--- src/rtl/dist_sort_pkg.sv ---
// Shared types and constants for the dist_sort scheduler slice.
package dist_sort_pkg;
   localparam int VEC_W       = 64;
   localparam int BANK_DEPTH  = 8;
   localparam int ADDR_W      = 3;
   localparam int PIPE_STAGES = 4;

   typedef enum logic [1:0] {
      ST_IDLE  = 2'd0,
      ST_RUN   = 2'd1,
      ST_DRAIN = 2'd2
   } state_t;

   // Tag width for a requester index; never narrower than one bit.
   function automatic int tag_width(input int n);
      return (n > 1) ? $clog2(n) : 1;
   endfunction
endpackage

--- src/rtl/dist_sort_sched_if.sv ---
// Requester / dist_sort / response bus of the scheduler.
// master: requesters plus the dist_sort engine; slave: the scheduler.
interface dist_sort_sched_if
   import dist_sort_pkg::*;
#(
   parameter int NUM_REQ = 2
);
   logic [NUM_REQ-1:0]       req_valid;
   logic [NUM_REQ-1:0]       req_ready;
   logic [NUM_REQ*VEC_W-1:0] req_query;
   logic                     ds_in_valid;
   logic [VEC_W-1:0]         ds_query;
   logic [VEC_W-1:0]         ds_search_0, ds_search_1, ds_search_2, ds_search_3;
   logic [VEC_W-1:0]         ds_search_4, ds_search_5, ds_search_6, ds_search_7;
   logic                     ds_out_valid;
   logic [ADDR_W-1:0]        ds_addr_1st;
   logic [ADDR_W-1:0]        ds_addr_2nd;
   logic [NUM_REQ-1:0]       rsp_valid;
   logic [ADDR_W-1:0]        rsp_addr_1st;
   logic [ADDR_W-1:0]        rsp_addr_2nd;

   modport master (
      output req_valid, req_query, ds_out_valid, ds_addr_1st, ds_addr_2nd,
      input  req_ready, ds_in_valid, ds_query,
             ds_search_0, ds_search_1, ds_search_2, ds_search_3,
             ds_search_4, ds_search_5, ds_search_6, ds_search_7,
             rsp_valid, rsp_addr_1st, rsp_addr_2nd
   );

   modport slave (
      input  req_valid, req_query, ds_out_valid, ds_addr_1st, ds_addr_2nd,
      output req_ready, ds_in_valid, ds_query,
             ds_search_0, ds_search_1, ds_search_2, ds_search_3,
             ds_search_4, ds_search_5, ds_search_6, ds_search_7,
             rsp_valid, rsp_addr_1st, rsp_addr_2nd
   );
endinterface

--- src/rtl/dist_sort_tag_fifo.sv ---
// In-flight tag FIFO: remembers which requester issued each query so results
// can be routed back in issue order. DEPTH must be a power of two.
module dist_sort_tag_fifo #(
   parameter int DEPTH = 8,
   parameter int WIDTH = 1
) (
   input  logic                     clk,
   input  logic                     rst,
   input  logic                     i_push,
   input  logic [WIDTH-1:0]         i_push_data,
   input  logic                     i_pop,
   output logic [WIDTH-1:0]         o_pop_data,
   output logic                     o_full,
   output logic                     o_empty,
   output logic [$clog2(DEPTH):0]   o_count
);
   localparam int PTR_W = $clog2(DEPTH);

   logic [WIDTH-1:0] r_mem [DEPTH];
   logic [PTR_W-1:0] r_wr_ptr;
   logic [PTR_W-1:0] r_rd_ptr;
   logic [PTR_W:0]   r_count;
   logic             w_push;
   logic             w_pop;

   assign o_full     = (r_count == (PTR_W+1)'(DEPTH));
   assign o_empty    = (r_count == '0);
   assign o_count    = r_count;
   assign o_pop_data = r_mem[r_rd_ptr];
   assign w_push     = i_push & ~o_full;
   assign w_pop      = i_pop & ~o_empty;

   // Storage needs no reset: only entries below the count are ever read.
   always_ff @(posedge clk) begin
      if (w_push) r_mem[r_wr_ptr] <= i_push_data;
   end

   // Pointers wrap by natural overflow; count is unchanged on push+pop.
   always_ff @(posedge clk or negedge rst) begin
      if (!rst) begin
         r_wr_ptr <= '0;
         r_rd_ptr <= '0;
         r_count  <= '0;
      end else begin
         if (w_push) r_wr_ptr <= r_wr_ptr + 1'b1;
         if (w_pop)  r_rd_ptr <= r_rd_ptr + 1'b1;
         case ({w_push, w_pop})
            2'b10:   r_count <= r_count + 1'b1;
            2'b01:   r_count <= r_count - 1'b1;
            default: r_count <= r_count;
         endcase
      end
   end
endmodule

--- src/rtl/dist_sort_sched.sv ---
// Round-robin query scheduler in front of a pipelined dist_sort engine.
// Optional macro DIST_SORT_SCHED_PERF_EN adds saturating issue/complete counters.
//
// state    | meaning
// ST_IDLE  | stopped; search bank may be written
// ST_RUN   | grants queries while the tag FIFO has room
// ST_DRAIN | no new grants; waits for in-flight results to return
module dist_sort_sched
   import dist_sort_pkg::*;
#(
   parameter int NUM_REQ    = 2,
   parameter int FIFO_DEPTH = 8
) (
   input  logic              clk,
   input  logic              rst,
   input  logic              cfg_start,
   input  logic              cfg_stop,
   input  logic              sv_wr_en,
   input  logic [ADDR_W-1:0] sv_wr_addr,
   input  logic [VEC_W-1:0]  sv_wr_data,
   dist_sort_sched_if.slave  bus,
   output logic              busy,
   output logic [1:0]        err_sticky,
   output logic [31:0]       issued_cnt,
   output logic [31:0]       completed_cnt
);
   localparam int TAG_W = tag_width(NUM_REQ);
   localparam int CNT_W = $clog2(FIFO_DEPTH) + 1;

   state_t              r_state;
   logic [VEC_W-1:0]    r_bank   [BANK_DEPTH];
   logic [VEC_W-1:0]    r_search [BANK_DEPTH];
   logic [TAG_W-1:0]    r_rr_ptr;
   logic                r_ds_in_valid;
   logic [VEC_W-1:0]    r_ds_query;
   logic [NUM_REQ-1:0]  r_rsp_valid;
   logic [ADDR_W-1:0]   r_rsp_addr_1st;
   logic [ADDR_W-1:0]   r_rsp_addr_2nd;
   logic [1:0]          r_err;

   logic                w_found;
   logic [TAG_W-1:0]    w_win;
   logic [TAG_W-1:0]    w_idx;
   logic                w_hs;
   logic                w_route;
   logic                w_fifo_full;
   logic                w_fifo_empty;
   logic [TAG_W-1:0]    w_pop_tag;
   logic [CNT_W-1:0]    w_fifo_count;

   // Round-robin search starting at the pointer.
   always_comb begin
      w_found = 1'b0;
      w_win   = '0;
      w_idx   = '0;
      for (int k = 0; k < NUM_REQ; k++) begin
         w_idx = TAG_W'((int'(r_rr_ptr) + k) % NUM_REQ);
         if (!w_found && bus.req_valid[w_idx]) begin
            w_found = 1'b1;
            w_win   = w_idx;
         end
      end
   end

   assign w_hs          = (r_state == ST_RUN) && !w_fifo_full && w_found;
   assign bus.req_ready = w_hs ? (NUM_REQ'(1) << w_win) : '0;
   assign w_route       = bus.ds_out_valid && !w_fifo_empty;

   dist_sort_tag_fifo #(
      .DEPTH (FIFO_DEPTH),
      .WIDTH (TAG_W)
   ) u_tag_fifo (
      .clk         (clk),
      .rst         (rst),
      .i_push      (w_hs),
      .i_push_data (w_win),
      .i_pop       (bus.ds_out_valid),
      .o_pop_data  (w_pop_tag),
      .o_full      (w_fifo_full),
      .o_empty     (w_fifo_empty),
      .o_count     (w_fifo_count)
   );

   // Control FSM.
   always_ff @(posedge clk or negedge rst) begin
      if (!rst) begin
         r_state <= ST_IDLE;
      end else begin
         case (r_state)
            ST_IDLE:  if (cfg_start) r_state <= ST_RUN;
            ST_RUN:   if (cfg_stop)  r_state <= ST_DRAIN;
            ST_DRAIN: if (w_fifo_count == '0) r_state <= ST_IDLE;
            default:  r_state <= ST_IDLE;
         endcase
      end
   end

   // Search bank, writable only while idle, and its registered copy to dist_sort.
   always_ff @(posedge clk or negedge rst) begin
      if (!rst) begin
         for (int k = 0; k < BANK_DEPTH; k++) begin
            r_bank[k]   <= '0;
            r_search[k] <= '0;
         end
      end else begin
         if (sv_wr_en && r_state == ST_IDLE) r_bank[sv_wr_addr] <= sv_wr_data;
         for (int k = 0; k < BANK_DEPTH; k++) r_search[k] <= r_bank[k];
      end
   end

   // Sticky errors: dropped bank write, result with nothing in flight.
   always_ff @(posedge clk or negedge rst) begin
      if (!rst) begin
         r_err <= '0;
      end else begin
         if (sv_wr_en && r_state != ST_IDLE)    r_err[0] <= 1'b1;
         if (bus.ds_out_valid && w_fifo_empty) r_err[1] <= 1'b1;
      end
   end

   // Pointer moves past the winner only when a grant is taken.
   always_ff @(posedge clk or negedge rst) begin
      if (!rst) begin
         r_rr_ptr <= '0;
      end else if (w_hs) begin
         r_rr_ptr <= (int'(w_win) == NUM_REQ - 1) ? '0 : w_win + 1'b1;
      end
   end

   // Issue the granted query to dist_sort one cycle after the handshake.
   always_ff @(posedge clk or negedge rst) begin
      if (!rst) begin
         r_ds_in_valid <= 1'b0;
         r_ds_query    <= '0;
      end else begin
         r_ds_in_valid <= w_hs;
         if (w_hs) r_ds_query <= bus.req_query[w_win*VEC_W +: VEC_W];
      end
   end

   // Route each result to the requester at the head of the tag FIFO.
   always_ff @(posedge clk or negedge rst) begin
      if (!rst) begin
         r_rsp_valid    <= '0;
         r_rsp_addr_1st <= '0;
         r_rsp_addr_2nd <= '0;
      end else begin
         r_rsp_valid <= w_route ? (NUM_REQ'(1) << w_pop_tag) : '0;
         if (w_route) begin
            r_rsp_addr_1st <= bus.ds_addr_1st;
            r_rsp_addr_2nd <= bus.ds_addr_2nd;
         end
      end
   end

   assign bus.ds_in_valid  = r_ds_in_valid;
   assign bus.ds_query     = r_ds_query;
   assign bus.ds_search_0  = r_search[0];
   assign bus.ds_search_1  = r_search[1];
   assign bus.ds_search_2  = r_search[2];
   assign bus.ds_search_3  = r_search[3];
   assign bus.ds_search_4  = r_search[4];
   assign bus.ds_search_5  = r_search[5];
   assign bus.ds_search_6  = r_search[6];
   assign bus.ds_search_7  = r_search[7];
   assign bus.rsp_valid    = r_rsp_valid;
   assign bus.rsp_addr_1st = r_rsp_addr_1st;
   assign bus.rsp_addr_2nd = r_rsp_addr_2nd;
   assign busy             = (r_state != ST_IDLE);
   assign err_sticky       = r_err;

`ifdef DIST_SORT_SCHED_PERF_EN
   logic [31:0] r_issued;
   logic [31:0] r_completed;

   // Saturating performance counters.
   always_ff @(posedge clk or negedge rst) begin
      if (!rst) begin
         r_issued    <= '0;
         r_completed <= '0;
      end else begin
         if (w_hs && r_issued != '1)       r_issued    <= r_issued + 32'd1;
         if (w_route && r_completed != '1) r_completed <= r_completed + 32'd1;
      end
   end

   assign issued_cnt    = r_issued;
   assign completed_cnt = r_completed;
`else
   assign issued_cnt    = '0;
   assign completed_cnt = '0;
`endif
endmodule

--- src/flat_wrapper.sv ---
// flat-port wrapper written by rule: the top's interface ports become plain ports
module dist_sort_sched_flat import dist_sort_pkg::*;
#(
   parameter int NUM_REQ    = 2,
   parameter int FIFO_DEPTH = 8
)
  (clk, rst, cfg_start, cfg_stop, sv_wr_en, sv_wr_addr, sv_wr_data, busy, err_sticky, issued_cnt, completed_cnt, bus_req_valid, bus_req_query, bus_ds_out_valid, bus_ds_addr_1st, bus_ds_addr_2nd, bus_req_ready, bus_ds_in_valid, bus_ds_query, bus_ds_search_0, bus_ds_search_1, bus_ds_search_2, bus_ds_search_3, bus_ds_search_4, bus_ds_search_5, bus_ds_search_6, bus_ds_search_7, bus_rsp_valid, bus_rsp_addr_1st, bus_rsp_addr_2nd);
  dist_sort_sched_if #(.NUM_REQ(NUM_REQ)) bus_i ();
  input  logic clk;
  input  logic rst;
  input  logic cfg_start;
  input  logic cfg_stop;
  input  logic sv_wr_en;
  input  logic [ADDR_W-1:0] sv_wr_addr;
  input  logic [VEC_W-1:0] sv_wr_data;
  output logic busy;
  output logic [1:0] err_sticky;
  output logic [31:0] issued_cnt;
  output logic [31:0] completed_cnt;
  input wire logic [$bits(bus_i.req_valid)-1:0] bus_req_valid;
  input wire logic [$bits(bus_i.req_query)-1:0] bus_req_query;
  input wire logic [$bits(bus_i.ds_out_valid)-1:0] bus_ds_out_valid;
  input wire logic [$bits(bus_i.ds_addr_1st)-1:0] bus_ds_addr_1st;
  input wire logic [$bits(bus_i.ds_addr_2nd)-1:0] bus_ds_addr_2nd;
  output wire logic [$bits(bus_i.req_ready)-1:0] bus_req_ready;
  output wire logic [$bits(bus_i.ds_in_valid)-1:0] bus_ds_in_valid;
  output wire logic [$bits(bus_i.ds_query)-1:0] bus_ds_query;
  output wire logic [$bits(bus_i.ds_search_0)-1:0] bus_ds_search_0;
  output wire logic [$bits(bus_i.ds_search_1)-1:0] bus_ds_search_1;
  output wire logic [$bits(bus_i.ds_search_2)-1:0] bus_ds_search_2;
  output wire logic [$bits(bus_i.ds_search_3)-1:0] bus_ds_search_3;
  output wire logic [$bits(bus_i.ds_search_4)-1:0] bus_ds_search_4;
  output wire logic [$bits(bus_i.ds_search_5)-1:0] bus_ds_search_5;
  output wire logic [$bits(bus_i.ds_search_6)-1:0] bus_ds_search_6;
  output wire logic [$bits(bus_i.ds_search_7)-1:0] bus_ds_search_7;
  output wire logic [$bits(bus_i.rsp_valid)-1:0] bus_rsp_valid;
  output wire logic [$bits(bus_i.rsp_addr_1st)-1:0] bus_rsp_addr_1st;
  output wire logic [$bits(bus_i.rsp_addr_2nd)-1:0] bus_rsp_addr_2nd;
  assign bus_i.req_valid = bus_req_valid;
  assign bus_i.req_query = bus_req_query;
  assign bus_i.ds_out_valid = bus_ds_out_valid;
  assign bus_i.ds_addr_1st = bus_ds_addr_1st;
  assign bus_i.ds_addr_2nd = bus_ds_addr_2nd;
  assign bus_req_ready = bus_i.req_ready;
  assign bus_ds_in_valid = bus_i.ds_in_valid;
  assign bus_ds_query = bus_i.ds_query;
  assign bus_ds_search_0 = bus_i.ds_search_0;
  assign bus_ds_search_1 = bus_i.ds_search_1;
  assign bus_ds_search_2 = bus_i.ds_search_2;
  assign bus_ds_search_3 = bus_i.ds_search_3;
  assign bus_ds_search_4 = bus_i.ds_search_4;
  assign bus_ds_search_5 = bus_i.ds_search_5;
  assign bus_ds_search_6 = bus_i.ds_search_6;
  assign bus_ds_search_7 = bus_i.ds_search_7;
  assign bus_rsp_valid = bus_i.rsp_valid;
  assign bus_rsp_addr_1st = bus_i.rsp_addr_1st;
  assign bus_rsp_addr_2nd = bus_i.rsp_addr_2nd;
  dist_sort_sched #(.NUM_REQ(NUM_REQ), .FIFO_DEPTH(FIFO_DEPTH)) u_core (.clk(clk), .rst(rst), .cfg_start(cfg_start), .cfg_stop(cfg_stop), .sv_wr_en(sv_wr_en), .sv_wr_addr(sv_wr_addr), .sv_wr_data(sv_wr_data), .bus(bus_i), .busy(busy), .err_sticky(err_sticky), .issued_cnt(issued_cnt), .completed_cnt(completed_cnt));
endmodule
--- config.mk ---
export PLATFORM = ihp-sg13g2
export DESIGN_NAME = dist_sort_sched_flat
export DESIGN_NICKNAME = d
export VERILOG_FILES = /design/src/rtl/dist_sort_pkg.sv /design/src/rtl/dist_sort_sched_if.sv /design/src/rtl/dist_sort_tag_fifo.sv /design/src/rtl/dist_sort_sched.sv /design/src/flat_wrapper.sv
export SDC_FILE = /design/constraint.sdc
export NUM_CORES = 1
export LEC_CHECK = 0
export ABC_AREA = 1
export ABC_CLOCK_PERIOD_IN_PS = 1200
export BUFFER_PORTS_ARGS = -buffer_cell sg13g2_buf_2
export CORE_ASPECT_RATIO = 0.8
export CORE_MARGIN = 24
export CORE_UTILIZATION = 32
export DETAILED_ROUTE_END_ITERATION = 7
export PLACE_DENSITY_LB_ADDON = 0.15
export SLEW_MARGIN = 0
export SYNTH_ARGS = -nofsm -noshare
export SYNTH_HDL_FRONTEND = slang
export SYNTH_SLANG_ARGS = --single-unit
--- constraint.sdc ---
create_clock -name clk -period 1.2 [get_ports clk]
set_input_delay 0.12 -clock clk [delete_from_list [all_inputs] [get_ports clk]]
set_output_delay 0.12 -clock clk [all_outputs]
set_load 0.005 [all_outputs]
Yosys cells after proc, flatten, opt, wreduce, memory -nomap -nowiden
Memories as Yosys holds them, arrays and structs flattened.
Index checks and enable logic that the tools add are counted.
- mux-type cells: 21
- bitwise gates (word level): 5
- magnitude comparators: 4
- reduce and logical (&&, ||, !) cells: 16
- shift operators: 3
- add/sub/neg operators: 6
- eq/ne operators: 8
- operators by type and width (kind ; number):
    512-bit bitwise mux ; 1
    64-bit demux with 3-bit select ; 1
    128-bit by 8-bit variable part select with 64-bit output ; 1
    64-bit two-way mux ; 1
    1-bit two-way mux ; 11
    2-bit two-way mux ; 5
    1-bit logical AND ; 8
    4-bit case mux with 2 select lines ; 1
    3-bit by 1-bit adder with 3-bit output (second input constant) ; 2
    2-bit case mux with 3 select lines ; 1
    4-bit by 1-bit adder with 4-bit output (second input constant) ; 1
    2-bit by 1-bit equality test with 1-bit output (second input constant) ; 2
    2-bit equality test (second input constant) ; 2
    4-bit equality test (second input constant) ; 1
    4-bit greater-or-equal comparator (second input constant) ; 1
    4-bit logical NOT ; 1
    1-bit by 2-bit less-than comparator with 1-bit output (second input constant) ; 2
    4-bit by 1-bit less-than comparator with 1-bit output (second input constant) ; 1
    2-bit != test (second input constant) ; 2
    3-bit NOT with 4-bit output ; 1
    2-bit nonzero test ; 2
    1-bit by 1-bit << shifter with 2-bit output (first input constant) ; 2
    4-bit by 1-bit subtractor with 4-bit output (second input constant) ; 1
    1-bit logical NOT ; 3
    6 further kinds ; 9
- memories kept: 1
- logic and storage cells: 92
- output and inout port bits: 654
- flip-flop bits (word level): 1112
- bits in writable memories: 8
- memories (name ; depth ; width ; read ports ; clocked after Yosys merged registers in ; write ports ; line ; text):
    u_core.u_tag_fifo.r_mem ; 8 ; 1 ; 1 ; 0 ; 1 ; dist_sort_tag_fifo.sv:19 ; logic [WIDTH-1:0] r_mem [DEPTH];

Logic depth before layout (Yosys ltp)
Gate-level depths: netlist (run 1).
- depth in word-level cells: 10
- gate-level depth with buffers: 12

By module
From an unflattened synthesis (run 1), not the netlist that was laid out.
- cell total of the unflattened synthesis: 3588
- area, all modules: 78010.1 um2
- modules (own cells, without submodules) (module ; seq. area each (um2) ; instances ; area an instance (um2) ; cells an instance):
    dist_sort_sched ; 53985.7 ; 1 ; 76268.3 ; 3473
    dist_sort_tag_fifo ; 881.8 ; 1 ; 1741.8 ; 115

Worst setup path before layout (run 1)
OpenSTA, ideal clock, no wires.
- path type: flip-flop to flip-flop
- from: register u_core.r_state[1]
- to: register u_core.r_bank[100] (netlist bit)
- buffers on the path: 4
- arrival: 0.891 ns
- cell stages (with the launch flop): 11
- slack: 0.184 ns
- period minus slack after synthesis: 1.016 ns
- cells stage by stage: dfrbpq_1 > inv_8 > nand2_1 > nor2b_2 > buf_8 > nand3_1 > buf_4 > buf_16 > buf_8 > nand2_1 > o21ai_1
- cells in the longest elaborated chain, start to end: 2
- RTL lines (item ; line ; text):
    start: declaration ; dist_sort_sched.sv:30 ; state_t r_state;
    start signal: assignment ; dist_sort_sched.sv:87 ; r_state <= ST_IDLE;
    start signal: assignment ; dist_sort_sched.sv:90 ; ST_IDLE: if (cfg_start) r_state <= ST_RUN;
    start signal: assignment ; dist_sort_sched.sv:91 ; ST_RUN: if (cfg_stop) r_state <= ST_DRAIN;
    2-bit logical NOT ; dist_sort_sched.sv:106 ; if (sv_wr_en && r_state == ST_IDLE) r_bank[sv_wr_addr] <= sv_wr_data;
    1-bit logical AND ; dist_sort_sched.sv:106 ;
    end signal: indexed assignment ; dist_sort_sched.sv:106 ;
    end: declaration ; dist_sort_sched.sv:31 ; logic [VEC_W-1:0] r_bank [BANK_DEPTH];
Every way passes these cells.
A chain may end at the register's enable or synchronous reset.

Worst setup path after layout (run 1)
- from: register u_core.r_state[1]
- to: register u_core.r_bank[171] (netlist bit)
The elaborated chain is that of the path after synthesis.

==> results of run 1 <==
## state kept, by name, indices dropped and copies added, names as in the netlist, 4 cells and up
register,count
u_core.r_bank,512
u_core.bus.ds_query,64
u_core.bus.ds_search_0,64
u_core.bus.ds_search_1,64
u_core.bus.ds_search_2,64
u_core.bus.ds_search_3,64
u_core.bus.ds_search_4,64
u_core.bus.ds_search_5,64
u_core.bus.ds_search_6,64
u_core.bus.ds_search_7,64
u_core.u_tag_fifo.r_mem,8
u_core.u_tag_fifo.o_count,4
## report_power, final
part / internal, W / switching [W]
clock network: 0.0244 / 0.0116
logic: 0.0101 / 0.00931
registers: 0.0731 / 0.00529
## layout make-up
cell class / instances / area, µm²
clock buffer: 201 / 9117
multi-input combinational: 1372 / 11840
fill: 12210 / 121000
timing repair buffer: 1610 / 24240
sequential: 1120 / 54870
inverter: 95 / 571.5
tie: 72 / 522.5
## kinds of logic (layout without fill, tap and decap cells)
group	Yosys count	count (layout)	synth area share [%]
simple gates	807	807	8.496
compound gates	551	551	7.005
mux	6	6	0.1516
xor+xnor	8	8	0.1617
buf+inv	306	1906	7.746
flops	1120	1120	76.42
other cells	2	72	0.02022
## cell usage in the layout (no fill, tap or decap), types with 64 or more instances in the layout
cell type / netlist / final
o21ai_1: 530 / 530
buf_1: 67 / 198
dfrbpq_1: 1120 / 1117
buf_2: 9 / 884
nand2_2: 10 / 130
tielo: 1 / 64
buf_16: 64 / 386
buf_8: 55 / 117
dlygate4sd3_1: 0 / 194
inv_1: 87 / 87
nand2_1: 693 / 573
nand3_1: 74 / 74
## metal layers
| metal | part of all wire [%] | GRT usage [%] | up-vias |
|---|---|---|---|
| Metal4 | 1.6 | 0.1480 | 0 |
| Metal2 | 53 | 19.73 | 12560 |
| Metal1 | - | - | 13320 |
| Metal3 | 46 | 14.01 | 283 |
| Metal5 | 0 | 0 | - |
## worst max-delay path, cell delays in order (launching register included)
cell,delay [ps]
dfrbpq_2,200
inv_8,30
buf_2,70
buf_8,70
nand2_2,70
nor2b_2,120
buf_8,110
nand3_1,140
buf_8,150
buf_4,90
buf_16,70
buf_16,70
buf_4,70
o21ai_1,70
## worst min-delay path by stage
| stage | depth (start not counted) | from | endpoint | slack [ps] |
|---|---|---|---|---|
| after floorplan | 0 | u_core.r_bank[448] | u_core.bus.ds_search_0[0] | 190 |
| after global placement | 0 | u_core.r_bank[490] | u_core.bus.ds_search_0[42] | 190 |
| after detailed placement | 0 | u_core.r_bank[298] | u_core.bus.ds_search_3[42] | 200 |
| after CTS | 3 | sv_wr_data[17] | u_core.r_bank[273] | 0.7 |
| after global routing | 3 | sv_wr_data[4] | u_core.r_bank[196] | 20 |
| final | 3 | sv_wr_data[42] | u_core.r_bank[234] | 100 |
## stage by stage
step | TNS (ps) | cell area, µm² | worst slack [ps]
finish | -78900 | 101200 | -265.2
global route | -146540 | 101200 | -390.9
CTS | -76960 | 100100 | -355.4
detailed placement | -36900 | 81010 | -256.5
global placement | -31050 | 81000 | -176.3
floorplan | 0 | 72310 | 183.8
## repair_timing
item / CTS / global route
endpoints found under the hold margin: 396 / 0
hold buffers: 194 / 0
pin swaps: 6 / 10
setup endpoints to repair: 477 / 593
setup buffers: 100 / 28
gates resized for setup: 533 / 91
==> reports/results.txt, run 1 <==
Register area share after synthesis = 76.42%
CP arrival = 1770 ps
Wire length on Metal4 = 2.880 mm
Minimum setup slack among reg-to-reg paths = -270 ps
Final setup viols = 567
CTS Sinks = 1120
Synth Register Bits = 1120
Fin worst setup slack = -265.2 ps
Final ANT Viol Nets = 0
Wire per inst = 40.37 µm
H-tree depth = 5
WS Path Type = flop to flop
Initial core utilization = 32.32%
Die H = 471.7 µm
Critical Path Fanout Max = 8
Final WL = 180.4 mm
Final Critical Period = 1465 ps
Worst slew margin = 85.28%
Die W = 577.6 µm
Hold_ws = 101.1 ps
Crit path from = u_core.r_state[1]
Average size of a mapped cell = 25.64 µm²
Synth area leaders = dfrbpq_1 76%, nand2_1 7.0%, o21ai_1 6.7%
Vias in the first global route = 28320
Slew Viols, Final = 0
I/O pin cnt = 863
RSZ-0062 raised after global routing = true
Final HPWL DP = 136.8 mm
Synth area leader = dfrbpq_1
End-of-flow core utilization = 45.54%
Maximum clock path buffer count = 4
DRT Pass-1 Iters = 4
Fin nets = 4669
Latest clock arrival within the worst-skew pair = 430 ps
Final std cells w/o fill = 4470
Fmax = 0.6825 GHz
Setup crit end = u_core.r_bank[171]
Total grt overflow = 0
Maximum number of pins on one net before global-route repair = 17
Reg-to-reg endpoint = u_core.r_bank[171]
Endpoints failing hold = 0
Dpl cells = 3964
Tcrit/Tclk final = 122.1%
Die area = 0.2724 mm²
Reg2Reg Depth = 13
Yosys cell types = 31
Port bufs = 798
CP endpoint kind = flop
TritonCTS buffer count = 189
Worst-path clk slew = 30 ps
Failing checks = max-fanout violations, negative setup slack
Critical Path RT = 1500 ps
PwrDens = 1322 mW/mm²
TritonCTS clock tree = done
WL Metal3 = 82.60 mm
Status = finished with violations
Top-count cell post-synth = dfrbpq_1
CTS Root Cell = buf_16
Critical R2R Launch = u_core.r_state[1]
Mapped Area = 0.07180 mm²
Mapped Cells = 2800
Clock skew = 22.80 ps
Overall power = 0.1337 W
Max-fanout violation count = 1
DRT iter0 DRCs = 1302
Leakage = 8593 nW
Max-cap violations = 0
Hold Path Class = input pin to flop
FP Rows = 111
First-pass GRT wire length = 252.1 mm
Yosys Warn Count = 1
Slew of the pin with the lowest slew margin = 369.2 ps
Tapcell count = 0
Yosys top cell area share = 76.42%
Critical Path Source Type = flop
Area grow syn2layout = 40.90%
Residual DRC = 0
Metal2 wire length = 94.95 mm
Via-per-instance ratio = 5.853
N_diodes = 0
Initial antenna violation count = 0
DR vias = 26170
Most common library cells after synthesis = 1120 x dfrbpq_1, 693 x nand2_1, 530 x o21ai_1
Synth Flop Type = dfrbpq_1
Max VDD drop = 58.10 mV
Aggregate global-route resource usage = 8.342%
Core Footprint = 0.2221 mm²
Share of layout cells above drive strength 1 = 35.28%
GPL Wtd Cong = 0.5840
Power figures use the tool's default switching activity.
==> inputs of run 2 (changes only) <==
PLACE_DENSITY_LB_ADDON = default   (was 0.15)
==> reports/results.txt, run 2 (synthesized netlist as in run 1, its figures left out) <==
Final HPWL DP = 134.4 mm (-1.8%)
End-of-flow core utilization = 43.41% (-2.1 points)
H-tree depth = 5 (unchanged)
DRT iter0 DRCs = 1462 (+12%)
Aggregate global-route resource usage = 8.200% (-0.14 points)
Endpoints failing hold = 0 (unchanged)
Largest delay share family, worst path = buffers and inverters
Top Usage Layer GRT = Metal2
Critical R2R Launch = u_core.r_state[1]
Multi-input combinational cell area = 0.01138 mm² (-3.8%)
Maximum clock path buffer count = 4 (unchanged)
Worst Hold Endpoint = u_core.r_bank[110]
Max incr delay on CP = 210 ps (about the same)
N_diodes = 0 (unchanged)
DRT Pass-1 Iters = 5 (+1)
GPL Wtd Cong = 0.6209 (+6.3%)
Worst-path clk slew = 20 ps (about the same)
Fin worst setup slack = -205.7 ps (+59.52 ps)
Initial core utilization = 32.32% (unchanged)
Core Footprint = 0.2221 mm² (unchanged)
Total grt overflow = 0 (unchanged)
Latest clock arrival within the worst-skew pair = 450 ps (+20 ps)
Final setup viols = 282 (-50%)
Leading cell type in the layout, fill and taps excluded = dfrbpq_1
Area grow syn2layout = 34.30%
Crit-path cells = inv_8, buf_8, nand2_2, nor2_2, nand2_2, nor2_2, buf_8, buf_16, buf_16, buf_8
Die area = 0.2724 mm² (unchanged)
Wire per inst = 40.54 µm (+0.43%)
Pre-CTS WS = -152.9 ps (+103.6 ps)
Clock skew = 54.04 ps (+31.24 ps)
CP endpoint kind = primary output
Metal4 Resource Use GR = 0.2703% (+0.12 points)
Metal3 GRT Util = 14.80% (+0.79 points)
GR Metal2 Demand/Resource = 18.00% (-1.7 points)
Reg2Reg Depth = 11 (-2)
Slew of the pin with the lowest slew margin = 361.6 ps (-7.610 ps)
Critical Path Source Type = flop
Critical Path Fanout Max = 4 (-4)
Vias in the first global route = 27720 (-2.1%)
Reg-to-reg endpoint = u_core.bus.ds_query[4]
Die W = 577.6 µm (unchanged)
Minimum setup slack among reg-to-reg paths = -200 ps (+70 ps)
Failing checks = max-fanout violations, negative setup slack
FP Rows = 111 (unchanged)
Critical Path RT = 1080 ps (-420 ps)
Worst slew margin = 85.58% (+0.30 points)
Final WL = 178.9 mm (-0.87%)
PwrDens = 1378 mW/mm² (+4.3%)
TritonCTS buffer count = 189 (unchanged)
Min-delay src = sv_wr_data[46]
Max VDD drop = 41.87 mV (-28%)
Via-per-instance ratio = 5.935 (+1.4%)
Slew Viols, Final = 0 (unchanged)
RSZ-0062 raised after global routing = true
Max-cap violations = 0 (unchanged)
First-pass GRT wire length = 247.7 mm (-1.7%)
Max reg flops = 512 (unchanged)
Hold Path Class = input pin to flop
Maximum number of pins on one net before global-route repair = 17 (unchanged)
Final std cells w/o fill = 4412 (-1.3%)
Top reg by flops = u_core.r_bank
Slowest cell on crit path = dfrbpq_2
CP arrival = 1290 ps (-480 ps)
Share of layout cells above drive strength 1 = 32.98% (-2.3 points)
Status = finished with violations
Fmax = 0.7114 GHz (+4.2%)
Residual DRC = 0 (unchanged)
Fin nets = 4611 (-1.2%)
Top cell by count, worst path = buf_8
Tcrit/Tclk final = 117.1% (-5.0 points)
Die H = 471.7 µm (unchanged)
# fillers = 12170 (-0.34%)
Reg area = 0.05487 mm² (about the same)
Final ANT Viol Nets = 0 (unchanged)
Dpl cells = 3979 (+0.38%)
Tapcell count = 0 (unchanged)
Hold path depth = 3 (unchanged)
Most frequent cells in the layout = 1118 x dfrbpq_1, 890 x buf_2, 685 x nand2_1
Port bufs = 798 (unchanged)
I/O pin cnt = 863 (unchanged)
Final Critical Period = 1406 ps (-59.52 ps)
CTS Root Cell = buf_16
WS Path Type = flop to primary output
TritonCTS clock tree = done
Worst path bufs/invs = 6 (-3)
CTS Sinks = 1120 (unchanged)
Leakage = 8843 nW (+2.9%)
Initial antenna violation count = 0 (unchanged)
DR vias = 26180 (+0.073%)
Max-fanout violation count = 1 (unchanged)
==> run 2: changes by cell type in the layout (fill, tap and decap cells not counted) <==
| cell | change |
|---|---|
| buf_16 | -141 |
| nand2_1 | +112 |
| nand2_2 | -112 |
| buf_4 | +68 |
| buf_8 | +65 |
| buf_1 | -50 |
| buf_2 | +6 |
| dlygate4sd3_1 | -6 |
| nor3_1 | +6 |
| nor3_2 | -6 |
| dfrbpq_1 | +1 |
| dfrbpq_2 | -1 |
| nor2_1 | +1 |
| nor2_2 | -1 |
==> run 2: metal layers <==
metal / vias up / wire length, µm
Metal1: 13180 / -
Metal2: 12520 / 86890
Metal3: 484 / 87740
Metal4: 4 / 4117
Metal5: - / 112
==> run 2: final cells by class <==
cell class                      instances  area share [%]
Tie cell                               72          0.5419
Clock buffer                          201           9.455
Multi-Input combinational cell       1372           11.81
Sequential cell                      1120           56.91
Timing Repair Buffer                 1552           20.70
Inverter                               95          0.5927
==> run 2: through the flow <==
stage                     instance area [µm²]  power [W]  hold slack, ps  TNS [ps]
after floorplan                         72310    0.08264           193.2         0
after global placement                  81700    0.09546           194.8    -28550
after detailed placement                81710    0.09585           194.7    -32560
after CTS                               94710     0.1327           5.083    -12460
after global routing                    96420     0.1375          0.8795    -30640
final                                   96420     0.1329           91.41    -17990
==> run 2: how the worst max path moves through the flow <==
stage / startpoint / endpoint / slack (ps) / cells after the start
3_5_place_dp: u_core.r_state[1] / u_core.r_bank[124] / -150 / 7
4_1_cts: u_core.r_state[1] / bus_req_ready[1] / -300 / 10
3_3_place_gp: u_core.r_state[1] / u_core.r_bank[324] / -180 / 7
5_1_grt: u_core.r_state[1] / bus_req_ready[1] / -320 / 10
6_report: u_core.r_state[1] / bus_req_ready[1] / -210 / 10
2_1_floorplan: u_core.r_state[1] / u_core.r_bank[100] / 180 / 10
==> run 2: what timing repair did <==
action,4_1_cts,5_1_grt
setup buffers,34,18
pin swaps,5,5
hold endpoints to repair,88,246
hold buffers,145,43
endpoints found under the setup margin,481,282
gates cloned,0,0
gates resized for setup,147,78
==> run 2: report_power, final <==
group / switching, W / internal (W) / total, W
registers: 0.00578 / 0.0731 / 0.0789
clock network: 0.0115 / 0.0244 / 0.0359
logic: 0.00904 / 0.00909 / 0.0181
==> run 2: worst reg2reg max path, delay by kind of cell, from the launching register on <==
| kind | cells | stage delay [ps] |
|---|---|---|
| buffers and inverters | 5 | 550 |
| flip-flops | 1 | 210 |
| AND/OR/NAND/NOR | 6 | 530 |
==> inputs of run 3 (changes only) <==
BUFFER_PORTS_ARGS = default   (was -buffer_cell sg13g2_buf_2)
DONT_BUFFER_PORTS = 1   (was default)
MAX_ROUTING_LAYER = Metal4   (was default)
SYNTH_HIERARCHICAL = 1   (was default)
==> reports/results.txt, run 3 <==
Max incr delay on CP = 190 ps (-20 ps)
RSZ-0062 raised after global routing = true
WS Path Type = flop to flop
Critical R2R Launch = u_core/u_tag_fifo/o_count[2]
Most frequent cells in the layout = 1117 x dfrbpq_1, 875 x nand2_1, 514 x nand4_1
CTS Sinks = 1120 (unchanged)
Final std cells w/o fill = 4430 (+0.41%)
Post-Layout Inst Area = 0.09905 mm² (+2.7%)
Yosys top cell area share = 70.33% (-6.1 points)
Top reg by flops = u_core/r_bank
Critical Path Fanout Max = 5 (+1)
Max VDD drop = 44.20 mV (+5.6%)
Fin worst setup slack = -154.0 ps (+51.65 ps)
Minimum setup slack among reg-to-reg paths = -150 ps (+50 ps)
Via-per-instance ratio = 6.778 (+14%)
Worst path bufs/invs = 6 (unchanged)
Slowest cell on crit path = dfrbpq_1
Die W = 600.0 µm (+3.9%)
Final setup viols = 259 (-8.2%)
Die area = 0.2938 mm² (+7.8%)
Largest delay share family, worst path = simple AND/OR/NAND/NOR gates
CTS Root Cell = buf_16
End-of-flow core utilization = 40.92% (-2.5 points)
Share of layout cells above drive strength 1 = 24.93% (-8.1 points)
TritonCTS clock tree = done
Critical Path RT = 1470 ps (+390 ps)
Mapped Area = 0.07801 mm² (+8.7%)
H-tree depth = 5 (unchanged)
Most common library cells after synthesis = 1255 x nand2_1, 1120 x dfrbpq_1, 514 x nand4_1
Worst slew margin = 64.67% (-21 points)
DRT Pass-1 Iters = 5 (unchanged)
Slew Viols, Final = 0 (unchanged)
Final ANT Viol Nets = 0 (unchanged)
Final Critical Period = 1354 ps (-51.65 ps)
Synth Flop Type = dfrbpq_1
Reg area = 0.05487 mm² (about the same)
Max reg flops = 512 (unchanged)
Final total negative setup slack = -9316 ps (+8679 ps)
Synth area leader = dfrbpq_1
Metal2 wire length = 101.9 mm (+17%)
CP arrival = 1630 ps (+340 ps)
Failing checks = negative hold slack, max-fanout violations, negative setup slack
Final WL = 207.1 mm (+16%)
Crit path from = u_core/u_tag_fifo/o_count[2]
Tapcell count = 0 (unchanged)
Fmax = 0.7385 GHz (+3.8%)
DRT iter0 DRCs = 2000 (+37%)
Fin nets = 4624 (+0.28%)
Leading cell type in the layout, fill and taps excluded = dfrbpq_1
Average size of a mapped cell = 21.74 µm² (-15%)
PwrDens = 1361 mW/mm² (-1.3%)
Die H = 489.6 µm (+3.8%)
Tcrit/Tclk final = 112.8% (-4.3 points)
Critical Path Source Type = flop
Synth area leaders = dfrbpq_1 70%, nand2_1 12%, nand4_1 7.2%
Endpoints failing hold = 230 (+230)
Top-count cell post-synth = nand2_1
Wire per inst = 46.76 µm (+15%)
Synth Register Bits = 1120 (unchanged)
First-pass GRT wire length = 281.1 mm (+13%)
Reg-to-reg endpoint = u_core/u_tag_fifo/r_mem[5]
Register area share after synthesis = 70.33% (-6.1 points)
Crit-path cells = inv_2, nand3_1, inv_1, nor2_2, nand2_2, inv_8, buf_8, nand2_2, buf_8, buf_8, nor4_2, nor2_1, a21oi_1
Total grt overflow = 0 (unchanged)
Setup crit end = u_core/u_tag_fifo/r_mem[5]
Mapped Cells = 3588 (+28%)
DR vias = 30030 (+15%)
Area grow syn2layout = 26.97%
Vias in the first global route = 30090 (+8.5%)
Clock skew = 64.36 ps (+10.32 ps)
Maximum clock path buffer count = 4 (unchanged)
Max-cap violations = 0 (unchanged)
# fillers = 13490 (+11%)
Initial core utilization = 32.23% (-0.090 points)
Latest clock arrival within the worst-skew pair = 450 ps (about the same)
Final HPWL DP = 144.4 mm (+7.4%)
Max-fanout violation count = 5 (+4)
Port bufs = 0 (-100%)
Dpl cells = 3907 (-1.8%)
Yosys Warn Count = 5 (+4)
Reg2Reg Depth = 13 (+2)
Residual DRC = 0 (unchanged)
Wire length on Metal4 = 7.598 mm (+85%)
Worst-path clk slew = 30 ps (about the same)
WL Metal3 = 97.59 mm (+11%)
Initial antenna violation count = 3 (+3)
Crit path depth = 13 (+3)
DP Area = 0.08042 mm² (-1.6%)
I/O pin cnt = 863 (unchanged)
Pre-CTS WS = -1150 ps (-997.1 ps)
Core Footprint = 0.2420 mm² (+9.0%)
FP Rows = 116 (+4.5%)
Hold Path Class = input pin to async pin
Maximum number of pins on one net before global-route repair = 262 (+245)
Leakage = 9928 nW (+12%)
CP endpoint kind = flop
Status = finished with violations
GPL Wtd Cong = 0.7857 (+27%)
Aggregate global-route resource usage = 11.86% (+3.7 points)
TritonCTS buffer count = 189 (unchanged)
Slew of the pin with the lowest slew margin = 885.9 ps (+524.3 ps)
Multi-input combinational cell area = 0.01889 mm² (+66%)
Hold_ws = -172.7 ps (-264.1 ps)
Top cell by count, worst path = buf_8
Yosys cell types = 28 (-9.7%)
==> run 3: changes by cell type after synthesis, moves of 6 or more <==
cell     change
nand3_1      +6
buf_4       +55
buf_2       +77
nand4_1    +511
buf_16      -57
o21ai_1    -516
inv_1       -63
nand2_1    +562
buf_8       +45
a22oi_1     -10
nand2_2    +113
nor2_1       +9
buf_1       +69
==> run 3: per-layer routing <==
metal   track usage, %  share of wire [%]
Metal3           14.87                 47
Metal5               -                  0
Metal2           19.78                 49
Metal4          0.2265                3.7
==> run 3: power by group <==
part | switching (W) | internal, W | total, W
clock | 0.0116 | 0.0244 | 0.0360
combinational | 0.00747 | 0.00805 | 0.0155
sequential | 0.00912 | 0.0742 | 0.0833
total | 0.0282 | 0.107 | 0.135
==> run 3: area by class of cell <==
type / count / share of cell area [%]
flip-flops and latches: 1120 / 55.40
multi-input cells: 2037 / 19.07
repair buffers: 966 / 15.58
clock buffers: 201 / 9.205
tie cells: 72 / 0.5276
inverters: 29 / 0.1868
diodes: 5 / 0.02748
==> run 3: how the worst min path moves through the flow <==
stage / cells after the start / slack, ps / from / end
after floorplan: 0 / 190 / u_core/r_bank[448] / u_core/bus.ds_search_0[0]
after global placement: 0 / 190 / u_core/r_bank[237] / u_core/bus.ds_search_4[45]
after detailed placement: 0 / 190 / u_core/r_bank[375] / u_core/bus.ds_search_2[55]
after CTS: 0 / -250 / rst / u_core/bus.ds_search_3[55]
after global routing: 0 / -240 / rst / u_core/bus.ds_search_3[57]
final: 0 / -170 / rst / u_core/bus.ds_query[51]
==> run 3: kinds of logic (layout without fill, tap and decap cells) <==
logic type | count (synthesis) | in the layout | share of synthesized area (%)
flip-flops | 1120 | 1120 | 70.33
AND/OR/NAND/NOR | 2000 | 2000 | 21.83
buffers and inverters | 429 | 1196 | 7.236
XOR/XNOR | 8 | 8 | 0.1489
AO/OA/AOI/OAI | 23 | 23 | 0.2907
multiplexers | 6 | 6 | 0.1396
other | 2 | 77 | 0.01861
==> run 3: what timing repair did <==
action	4_1_cts	5_1_grt
gates resized for setup	428	314
endpoints found under the hold margin	753	216
hold buffers	210	14
setup buffers	56	47
setup endpoints to repair	653	490
pin swaps	24	23
==> run 3: stage by stage <==
stage | hold slack [ps] | power (W)
after floorplan | 193.2 | 0.08607
after global placement | 194.6 | 0.09382
after detailed placement | 194.7 | 0.09421
after CTS | -250.6 | 0.1329
after global routing | -237.6 | 0.1392
final | -172.7 | 0.1348
